### config.mk
export PLATFORM = asap7
export DESIGN_NAME = tick_timer
export DESIGN_NICKNAME = d
export VERILOG_FILES = /design/src/rtl/tick_timer.sv
export SDC_FILE = /design/constraint.sdc
export NUM_CORES = 1
export LEC_CHECK = 0
export BUFFER_PORTS_ARGS = -buffer_cell BUFx2_ASAP7_75t_R
export CORE_MARGIN = 0.5
export CORE_UTILIZATION = 60
export CORNER = TC
export DETAILED_ROUTE_END_ITERATION = 8
export GPL_TIMING_DRIVEN = 0
export PLACE_DENSITY = 0.85
export SLEW_MARGIN = 0
export SYNTH_ARGS = -nofsm -noshare
export SYNTH_HDL_FRONTEND = slang
export SYNTH_SLANG_ARGS = --single-unit
### constraint.sdc
# times in ps, capacitances in fF
create_clock -name clk_i -period 900 [get_ports clk_i]
set_clock_uncertainty 5 [all_clocks]
set_input_delay 270 -clock clk_i [delete_from_list [all_inputs] [get_ports clk_i]]
set_output_delay 270 -clock clk_i [all_outputs]
set_load 1 [all_outputs]
### src/rtl/tick_timer.sv
// tick_timer: tick-driven countdown timer with a valid/ready load, one-shot or
// periodic reload, and sticky expired/overrun flags.
`default_nettype none

module tick_timer #(
  parameter int WIDTH = 16
) (
  input  logic             clk_i,
  input  logic             rst_ni,
  input  logic             tick_i,
  input  logic             load_valid_i,
  output logic             load_ready_o,
  input  logic [WIDTH-1:0] load_period_i,
  input  logic             load_periodic_i,
  input  logic             stop_i,
  input  logic             ack_i,
  output logic             busy_o,
  output logic [WIDTH-1:0] remaining_o,
  output logic             expired_o,
  output logic             overrun_o
);

  localparam logic [0:0] S_IDLE = 1'b0;
  localparam logic [0:0] S_RUN  = 1'b1;

  localparam logic [WIDTH-1:0] C_ZERO = '0;
  localparam logic [WIDTH-1:0] C_ONE  = {{(WIDTH-1){1'b0}}, 1'b1};

  logic [0:0]       state_q, state_d;
  logic [WIDTH-1:0] period_q, period_d;
  logic [WIDTH-1:0] remaining_q, remaining_d;
  logic             periodic_q, periodic_d;
  logic             expired_q, expired_d;
  logic             overrun_q, overrun_d;
  logic             w_accept;
  logic             w_expire;

  always_ff @(posedge clk_i or negedge rst_ni) begin
    if (!rst_ni) begin
      state_q     <= S_IDLE;
      period_q    <= '0;
      remaining_q <= '0;
      periodic_q  <= 1'b0;
      expired_q   <= 1'b0;
      overrun_q   <= 1'b0;
    end else begin
      state_q     <= state_d;
      period_q    <= period_d;
      remaining_q <= remaining_d;
      periodic_q  <= periodic_d;
      expired_q   <= expired_d;
      overrun_q   <= overrun_d;
    end
  end

  always_comb begin
    state_d     = state_q;
    period_d    = period_q;
    remaining_d = remaining_q;
    periodic_d  = periodic_q;
    w_accept    = 1'b0;
    w_expire    = 1'b0;

    case (state_q)
      S_IDLE: begin
        if (load_valid_i) begin
          w_accept   = 1'b1;
          period_d   = load_period_i;
          periodic_d = load_periodic_i;
          // A zero period expires immediately without ever entering RUN.
          if (load_period_i == C_ZERO) begin
            w_expire = 1'b1;
          end else begin
            remaining_d = load_period_i;
            state_d     = S_RUN;
          end
        end
      end
      S_RUN: begin
        if (stop_i) begin
          remaining_d = '0;
          state_d     = S_IDLE;
        end else if (tick_i) begin
          if (remaining_q == C_ONE) begin
            w_expire = 1'b1;
            if (periodic_q) begin
              remaining_d = period_q;
            end else begin
              remaining_d = '0;
              state_d     = S_IDLE;
            end
          end else begin
            remaining_d = remaining_q - C_ONE;
          end
        end
      end
      default: begin
        state_d     = S_IDLE;
        remaining_d = '0;
      end
    endcase
  end

  // Expiry beats ack for the expired flag; ack always clears overrun.
  always_comb begin
    expired_d = expired_q;
    overrun_d = overrun_q;
    if (w_expire) begin
      expired_d = 1'b1;
      if (ack_i) begin
        overrun_d = 1'b0;
      end else if (expired_q) begin
        overrun_d = 1'b1;
      end
    end else if (ack_i) begin
      expired_d = 1'b0;
      overrun_d = 1'b0;
    end
  end

  always_comb begin
    busy_o       = (state_q == S_RUN);
    load_ready_o = (state_q == S_IDLE);
    remaining_o  = remaining_q;
    expired_o    = expired_q;
    overrun_o    = overrun_q;
  end

endmodule

`default_nettype wire

==> impl_metrics.json, run 1 <==
{
  "status": "finished clean",
  "power.density_nw_per_um2": 4090,
  "min_from": "period_q[12]$_DFFE_PN0P_",
  "arrival_ps": 515,
  "cts.htree.levels": 2,
  "wl_per_cell_um": 1.89,
  "gp_congestion": 0.549,
  "io_pins": 43,
  "synth_comb_area_leader": "compound AO/OA/AOI/OAI gates",
  "start_util_pct": 60.7,
  "synth-simple-area-share_pct": 21.4,
  "avgSynthCellArea_um2": 0.140,
  "grt_pass1_vias": 2282,
  "cts.path.max_buffers": 2,
  "num-nets-final": 338,
  "wl_m2_um": 229,
  "fin_cells": 369,
  "ctsResizeCount": 0,
  "ant_nets": 0,
  "grt_use_total_pct": 13.1,
  "synthesis.instances": 231,
  "setup_viol_count_final": 0,
  "min_path_type": "flop to flop",
  "ys_ff_latch": 36,
  "max_freq_mhz": 2060,
  "placedCellCount": 362,
  "via_per_inst": 7.03,
  "rsz0062_at_grt": "false",
  "dr_total_vias": 2595,
  "cts_setup_buffers": 0,
  "cts_buffers": 5,
  "fp.dieH_um": 8.33,
  "p_leak_nw": 25.1,
  "remaining_drc_errors": 0,
  "dp_hpwl_um": 519,
  "post-route-period-util_pct": 54.0,
  "cp-end-kind": "flop",
  "die_x_um": 8.33,
  "core_area_um2": 53.1,
  "grt_pass1_wl_um": 1090,
  "cap_violations": 0,
  "critical_path.max_fanout": 10,
  "ir_drop_uv": 964,
  "cts_sinks": 36,
  "startpoint": "load_period_i[7]",
  "stdcell_area_um2": 39.1,
  "whs_ps": 52.3,
  "yosysUniqueCellTypes": 31,
  "firstDrtPassIters": 4,
  "grt_overflow": 0,
  "finalHoldViolations": 0,
  "wl_um": 699,
  "clk_pin_slew_ps": 32,
  "worstSkewPairLatency_ps": 53,
  "grt_max_degree": 37,
  "routed-wl-m3_um": 356,
  "wl_m4_um": 94,
  "drt_iter0_drc": 71,
  "synth_fa_ha_area_share_pct": 0,
  "yosys.area_share.xor_xnor_pct": 4.97,
  "synthToLayoutAreaGrowth_pct": 21.3,
  "dpl_cell_area_um2": 38.4,
  "portBuffers": 42,
  "syn_area_um2": 32.3,
  "drv_slew": 0,
  "crit_required_ps": 929,
  "rows": 27,
  "cts_tree": "done",
  "r2r-start": "remaining_o[6]$_DFFE_PN0P_",
  "yosysSeqAreaShare_pct": 42.3,
  "drive_gt1_share_pct": 31.7,
  "max_slew.worst_pin.slew_ps": 161,
  "clockRootBuffer": "BUFx2",
  "synth_compound_area_share_pct": 22.2,
  "setup-tns-final_ps": 0,
  "start_kind": "input pin",
  "slew_headroom_pct": 49.7,
  "hold_buffers": 0,
  "synth-warning-count": 1,
  "die_area_um2": 69.4,
  "min_period_ps": 486,
  "critical_path_class": "input pin to flop",
  "antenna_cells": 0
}
[cells by family (layout without fill, tap and decap cells)]
logic type	after synthesis	after routing
buf+inv	48	97
compound gates	65	65
flops	36	36
simple gates	71	71
other cells	1	36
xor+xnor	10	10
[metal layers]
metal  global-route usage [%]  vias up  share of wire (%)
M7                          0        -                  0
M3                       26.9      234                 51
M4                       3.04       33                 13
M6                          0        0                  0
M1                          -      950                  -
M2                       31.2     1378                 33
M5                       2.98        0                2.6
[critical path, cell delays in order]
cell and delay [ps]:
BUFx2 19, OR4x1 39, OR5x1 55, OA21x2 30, BUFx6f 22, NOR2x2 19, BUFx6f 25, AO221x2 32
[per-stage QoR]
stage / power [mW] / utilization [%] / setup WS (ps)
global route: 0.164 / 73.6 / 412
detailed placement: 0.132 / 72.3 / 360
global placement: 0.131 / 72.3 / 361
floorplan: 0.116 / - / 399
CTS: 0.159 / 73.6 / 416
finish: 0.160 / 73.6 / 414
[sequential cells by signal, summed over array words and instances, names as in the netlist]
| register | flops |
|---|---|
| periodic_q | 1 |
| period_q | 16 |
| busy_o | 1 |
| overrun_o | 1 |
| remaining_o | 16 |
| expired_o | 1 |
[cells in the mapped netlist]
cell,number,area (um2)
DFFASRHQNx1,36,13.6
INVx1,34,1.49
AO21x1,29,2.54
AND3x1,19,1.66
AND4x1,15,1.53
OA21x2,12,1.22
XNOR2x2,10,1.60
BUFx2,8,0.583
NOR2x1,8,0.700
AO221x2,7,1.12
OR3x1,6,0.525
NAND2x1,5,0.437
AND2x2,4,0.350
AND5x1,4,0.467
AO221x1,3,0.437
AOI21x1,3,0.350
AOI22x1,3,0.437
BUFx3,3,0.262
NAND3x1,3,0.481
OAI21x1,3,0.350
AO22x1,2,0.262
BUFx6f,2,0.292
OR2x2,2,0.175
OR4x1,2,0.204
OR5x1,2,0.233
AO222x2,1,0.175
AO32x1,1,0.117
BUFx12f,1,0.262
NOR2x2,1,0.146
OAI22x1,1,0.146
TIEHIx1,1,0.0437
[cell type report]
type | count | area (um2)
Multi-Input combinational cell | 146 | 15.7
Fill cell | 293 | 14.0
Sequential cell | 36 | 13.6
Timing Repair Buffer | 42 | 3.06
Tap cell | 54 | 1.57
Tie cell | 36 | 1.57
Inverter | 34 | 1.49
Buffer | 14 | 1.40
Clock buffer | 7 | 0.714
[worst paths after layout]
check / end / cells past startpoint / slack, ps
min reg2reg: period_q[12]$_DFFE_PN0P_ / 1 / 52
max reg2reg: remaining_o[15]$_DFFE_PN0P_ / 7 / 582
min in group asynchronous: remaining_o[4]$_DFFE_PN0P_ / 1 / 232
min: period_q[12]$_DFFE_PN0P_ / 1 / 52
max: remaining_o[15]$_DFFE_PN0P_ / 8 / 414
max in group asynchronous: period_q[5]$_DFFE_PN0P_ / 1 / 618
[where the power goes]
part           total [mW]  internal (mW)  switching (mW)
logic              0.0696         0.0352          0.0343
registers          0.0624         0.0529         0.00944
clock network      0.0280         0.0131          0.0150
total               0.160          0.101          0.0587
[placed cells by master, fill, tap and decap left out, types with 3 or more instances in the layout]
master,n
AO221x2,7
INVx1,34
AO21x1,29
NAND2x1,5
OA21x2,12
BUFx2,55
OR3x1,6
OAI21x1,3
DFFASRHQNx1,36
AND4x1,15
AND3x1,19
AND2x2,4
AO221x1,3
BUFx3,3
XNOR2x2,10
AND5x1,4
NAND3x1,3
NOR2x1,8
AOI21x1,3
TIEHIx1,36
AOI22x1,3
(Power assumes the default switching activity.)
==> inputs of run 2 (changes only) <==
--- a/config.mk
+++ b/config.mk
@@ -7,11 +7,11 @@
 export LEC_CHECK = 0
 export BUFFER_PORTS_ARGS = -buffer_cell BUFx2_ASAP7_75t_R
 export CORE_MARGIN = 0.5
-export CORE_UTILIZATION = 60
+export CORE_UTILIZATION = 57
 export CORNER = TC
 export DETAILED_ROUTE_END_ITERATION = 8
 export GPL_TIMING_DRIVEN = 0
-export PLACE_DENSITY = 0.85
+export PLACE_DENSITY = 0.82
 export SLEW_MARGIN = 0
 export SYNTH_ARGS = -nofsm -noshare
 export SYNTH_HDL_FRONTEND = slang
==> constraint.sdc (replaced) <==
# times in ps, capacitances in fF
create_clock -name clk_i -period 490 [get_ports clk_i]
set_clock_uncertainty 5 [all_clocks]
set_input_delay 147 -clock clk_i [delete_from_list [all_inputs] [get_ports clk_i]]
set_output_delay 147 -clock clk_i [all_outputs]
set_load 1 [all_outputs]
==> run 2 against run 1 <==
Effect of this change:
- sequential cell count did not move
- design area barely moved
- critical endpoint is now remaining_o[2]$_DFFE_PN0P_
- total power rose by 82%
==> impl_metrics.json, run 2 (same netlist as run 1, synthesis figures left out) <==
{
  "arrival_ps": 395,
  "setup_viol_count_final": 0,
  "setup_ws_ps": 124,
  "power_switching_uw": 108,
  "fp.dieH_um": 8.52,
  "io_pins": 43,
  "post-route-period-util_pct": 74.6,
  "cts.htree.levels": 2,
  "dp_hpwl_um": 524,
  "rsz0062_at_grt": "false",
  "finalHoldViolations": 0,
  "max_freq_mhz": 2730,
  "final_common_cell": "BUFx2",
  "remaining_drc_errors": 0,
  "num-nets-final": 338,
  "die_area_um2": 72.6,
  "worstSkewPairLatency_ps": 53,
  "gp_congestion": 0.528,
  "ir_drop_uv": 1620,
  "p_leak_nw": 25.0,
  "cts_tree": "done",
  "fillers": 296,
  "grt_use_total_pct": 13.4,
  "slowest_delay_ps": 56,
  "grt_max_degree": 37,
  "wl_m2_um": 237,
  "p_clk_share_pct": 16.8,
  "drt_iter0_drc": 55,
  "routed-wl-m3_um": 367,
  "ctsResizeCount": 0,
  "path_cells": "BUFx2 -> OR4x1 -> OR5x1 -> OA21x2 -> BUFx6f -> NOR2x2 -> BUFx6f -> AO221x2",
  "power.internal_uw": 183,
  "crit_required_ps": 519,
  "whs_ps": 52.9,
  "max_slew.worst_pin.slew_ps": 161,
  "grt_overflow": 0,
  "slew_headroom_pct": 49.6,
  "r2r-start": "remaining_o[6]$_DFFE_PN0P_",
  "setup-tns-final_ps": 0,
  "slowest_stage": "OR5x1",
  "min_path_type": "flop to flop",
  "wl_per_cell_um": 1.92,
  "pre_cts_ws_ps": 71.7,
  "min_from": "period_q[12]$_DFFE_PN0P_",
  "hold_buffers": 0,
  "ant_nets": 0,
  "startpoint": "load_period_i[7]",
  "switching_share_pct": 37.1,
  "wl_um": 711,
  "power_frac_seq_pct": 39.2,
  "clk_pin_slew_ps": 34,
  "comb_power_share_pct": 44.0,
  "start_util_pct": 59.4,
  "cts.path.max_buffers": 2,
  "grt_pass1_wl_um": 1160,
  "cts_sinks": 36,
  "drv_slew": 0,
  "power.density_nw_per_um2": 7440,
  "grt_pass1_vias": 2542,
  "die_x_um": 8.52,
  "start_kind": "input pin",
  "drive_gt1_share_pct": 32.0,
  "portBuffers": 42,
  "status": "finished clean",
  "fin_util_pct": 72.0,
  "antenna_cells": 0,
  "cap_violations": 0,
  "critical_path.max_fanout": 10,
  "wl_m4_um": 80,
  "clockRootBuffer": "BUFx2",
  "layout_common_cells": "BUFx2, DFFASRHQNx1, TIEHIx1, INVx1, AO21x1",
  "cts_buffers": 5,
  "via_per_inst": 7.10,
  "synthToLayoutAreaGrowth_pct": 21.2,
  "crit_top_cell": "BUFx6f",
  "cp_top_family": "simple AND/OR/NAND/NOR gates",
  "cp-end-kind": "flop",
  "power_uw": 291,
  "core_area_um2": 54.3,
  "cts_setup_buffers": 0,
  "firstDrtPassIters": 4,
  "dr_total_vias": 2627,
  "min_period_ps": 366,
  "critPathBufInv": 3,
  "critical_path_class": "input pin to flop",
  "rows": 27
}
## run 2: changes by cell type in the layout (fill, tap and decap cells not counted), sizes merged
cell,delta
BUF,+1
## run 2: through the flow
stage | instance area (um2) | instances
6_report | 39.1 | 370
5_1_grt | 39.1 | 370
4_1_cts | 39.1 | 370
3_5_place_dp | 38.4 | 362
3_3_place_gp | 38.4 | 362
2_1_floorplan | 33.8 | 266
## run 2: layout make-up
type	instances	area (um2)	share of cell area (%)
Clock buffer	8	0.685	1.75
Tap cell	54	1.57	4.03
Buffer	14	1.40	3.58
Sequential cell	36	13.6	34.9
Tie cell	36	1.57	4.03
Inverter	34	1.49	3.80
Multi-Input combinational cell	146	15.7	40.1
Timing Repair Buffer	42	3.06	7.83
## run 2: path summary, 6_finish.rpt
check,end,slack (ps),depth (start not counted)
worst min register to register,period_q[12]$_DFFE_PN0P_,53,1
worst min-delay path,period_q[12]$_DFFE_PN0P_,53,1
worst max register to register,remaining_o[15]$_DFFE_PN0P_,171,7
worst max-delay path,remaining_o[2]$_DFFE_PN0P_,124,8
max in group asynchronous,remaining_o[5]$_DFFE_PN0P_,332,1
min in group asynchronous,period_q[1]$_DFFE_PN0P_,115,1
## run 2: power groups by stage
| stage | clock network, mW | registers (mW) | logic, mW |
|---|---|---|---|
| floorplan | 0 | 0.114 | 0.0990 |
| global placement | 0 | 0.116 | 0.125 |
| detailed placement | 0 | 0.116 | 0.127 |
| CTS | 0.0489 | 0.114 | 0.127 |
| global route | 0.0513 | 0.115 | 0.133 |
| finish | 0.0489 | 0.114 | 0.128 |
## run 2: per-layer routing
layer	part of all wire (%)	global-route usage, %	up-vias
M4	11	2.61	33
M3	52	27.6	221
M2	33	30.7	1422
M1	-	-	951
M5	3.4	4.40	0
M6	0	0	0
M7	0	0	-
==> inputs of run 3 (changes only) <==
--- a/config.mk
+++ b/config.mk
@@ -7,11 +7,11 @@
 export LEC_CHECK = 0
 export BUFFER_PORTS_ARGS = -buffer_cell BUFx2_ASAP7_75t_R
 export CORE_MARGIN = 0.5
-export CORE_UTILIZATION = 57
+export CORE_UTILIZATION = 51
 export CORNER = TC
 export DETAILED_ROUTE_END_ITERATION = 8
 export GPL_TIMING_DRIVEN = 0
-export PLACE_DENSITY = 0.82
+export PLACE_DENSITY = 0.78
 export SLEW_MARGIN = 0
 export SYNTH_ARGS = -nofsm -noshare
 export SYNTH_HDL_FRONTEND = slang
==> constraint.sdc (replaced) <==
# times in ps, capacitances in fF
create_clock -name clk_i -period 300 [get_ports clk_i]
set_clock_uncertainty 5 [all_clocks]
set_input_delay 90 -clock clk_i [delete_from_list [all_inputs] [get_ports clk_i]]
set_output_delay 90 -clock clk_i [all_outputs]
set_load 1 [all_outputs]
==> run 3 against run 2 <==
Effect of this change:
- sequential power increased by 61%
- highest routed layer unchanged
- first-iteration DRC count grew 93%
- design area is 2.3% higher
- largest power group unchanged
- worst hold slack got worse by 19 ps
- final cell count is 3.0% higher
- non-clock buffer count up 7
- combinational power increased by 77%
- via count grew 3.9%
- global-route usage decreased by 1.7 points
- critical path type unchanged
- routed wire length rose by 2.3%
- critical endpoint is now remaining_o[1]$_DFFE_PN0P_
==> impl_metrics.json, run 3 (same netlist as run 1, synthesis figures left out) <==
{
  "r2r-start": "remaining_o[12]$_DFFE_PN0P_",
  "wl_per_cell_um": 1.91,
  "cts_tree": "done",
  "firstDrtPassIters": 4,
  "crit_required_ps": 331,
  "rrSetupSlack_ps": 6,
  "drive_gt1_share_pct": 34.4,
  "status": "finished clean",
  "power.density_nw_per_um2": 12300,
  "die_x_um": 8.95,
  "rows": 29,
  "dr_total_vias": 2729,
  "pre_cts_ws_ps": -53.1,
  "fp.dieH_um": 8.95,
  "grt_use_total_pct": 11.7,
  "min_path_type": "input pin to flop",
  "dpl_cell_area_um2": 38.5,
  "via_per_inst": 7.16,
  "slew_headroom_pct": 49.2,
  "finalHoldViolations": 0,
  "holdPathStages": 2,
  "clk_pin_slew_ps": 33,
  "fin_util_pct": 64.8,
  "min_from": "ack_i",
  "cp-end-kind": "flop",
  "slowest_stage": "OR5x1",
  "wl_m2_um": 233,
  "antenna_cells": 0,
  "grt_pass1_vias": 2434,
  "post-route-period-util_pct": 99.0,
  "wl_um": 727,
  "ant_nets": 0,
  "layout_common_cells": "BUFx2, DFFASRHQNx1, TIEHIx1, INVx1, AO21x1",
  "remaining_drc_errors": 0,
  "io_pins": 43,
  "fin_cells": 381,
  "ir_drop_uv": 2780,
  "setup_ws_ps": 3.02,
  "clockRootBuffer": "BUFx2",
  "cts.htree.levels": 2,
  "dp_hpwl_um": 514,
  "critical_path.max_fanout": 10,
  "cts_buffers": 5,
  "start_kind": "input pin",
  "grt_pass1_wl_um": 1130,
  "critical_path_class": "input pin to flop",
  "die_area_um2": 80.1,
  "min_period_ps": 297,
  "p_leak_nw": 26.4,
  "final_common_cell": "BUFx2",
  "max_slew.worst_pin.slew_ps": 162,
  "whs_endpoint": "overrun_o$_DFFE_PN0P_",
  "arrival_ps": 328,
  "drt_iter0_drc": 106,
  "worstSkewPairLatency_ps": 53,
  "portBuffers": 42,
  "path_cells": "BUFx2 -> OR4x1 -> OR5x1 -> OA21x2 -> BUFx6f -> NOR2x2 -> BUFx6f -> AO221x2",
  "rsz0062_at_grt": "false",
  "placedCellCount": 366,
  "setup-tns-final_ps": 0,
  "cap_violations": 0,
  "stdcell_area_um2": 40.0,
  "cts_sinks": 36,
  "power_uw": 491,
  "crit_top_cell": "BUFx6f",
  "worstReg2RegEnd": "remaining_o[15]$_DFFE_PN0P_",
  "grt_overflow": 0,
  "setup_viol_count_final": 0,
  "grt_max_degree": 37,
  "wl_m4_um": 92,
  "slowest_delay_ps": 48,
  "synthToLayoutAreaGrowth_pct": 24.1,
  "whs_ps": 34.2,
  "routed-wl-m3_um": 380,
  "start_util_pct": 52.2,
  "r2r_cells": 7,
  "core_area_um2": 61.7,
  "gp_congestion": 0.547,
  "max_freq_mhz": 3370,
  "drv_slew": 0,
  "cts.path.max_buffers": 2,
  "num-nets-final": 345
}
==> run 3: layout make-up <==
cell class,instances,area [um2]
buffer,14,1.55
clock buffer,8,0.685
fill,356,21.7
inverter,34,1.49
multi-input combinational,146,15.7
sequential,36,13.6
tap,58,1.69
tie,36,1.57
timing repair buffer,49,3.67
==> run 3: layer usage <==
layer  track usage (%)  part of all wire, %  vias up
M4                2.52                   13       42
M2                26.6                   32     1473
M3                24.6                   52      249
M7                   0                    0        -
M5                2.91                  2.8        0
M1                   -                    -      965
M6                   0                    0        0
==> run 3: critical path, delay by kind of cell <==
family	cells	cell delay (ps)
and+or+nand+nor	3	105
buffers and inverters	3	67
AOI/OAI and AO/OA	2	62
==> run 3: where the power goes <==
part	total, mW	internal (mW)	switching, mW
Combinational	0.227	0.117	0.110
Clock	0.0807	0.0345	0.0462
Sequential	0.183	0.159	0.0245
Total	0.491	0.310	0.180
==> run 3: repair_timing <==
item / 4_1_cts / 5_1_grt
setup endpoints to repair: 11 / 10
pin swaps: 0 / 5
setup buffers: 4 / 3
resized for setup: 3 / 4
hold buffers: 0 / 0
==> run 3: worst max path at each step <==
| stage | start | end |
|---|---|---|
| 2_1_floorplan | load_period_i[15] | remaining_o[15]$_DFFE_PN0P_ |
| 3_3_place_gp | load_period_i[7] | remaining_o[2]$_DFFE_PN0P_ |
| 3_5_place_dp | load_period_i[7] | remaining_o[1]$_DFFE_PN0P_ |
| 4_1_cts | remaining_o[8]$_DFFE_PN0P_ | remaining_o[3]$_DFFE_PN0P_ |
| 5_1_grt | busy_o$_DFF_PN0_ | remaining_o[1]$_DFFE_PN0P_ |
| 6_report | load_period_i[7] | remaining_o[1]$_DFFE_PN0P_ |
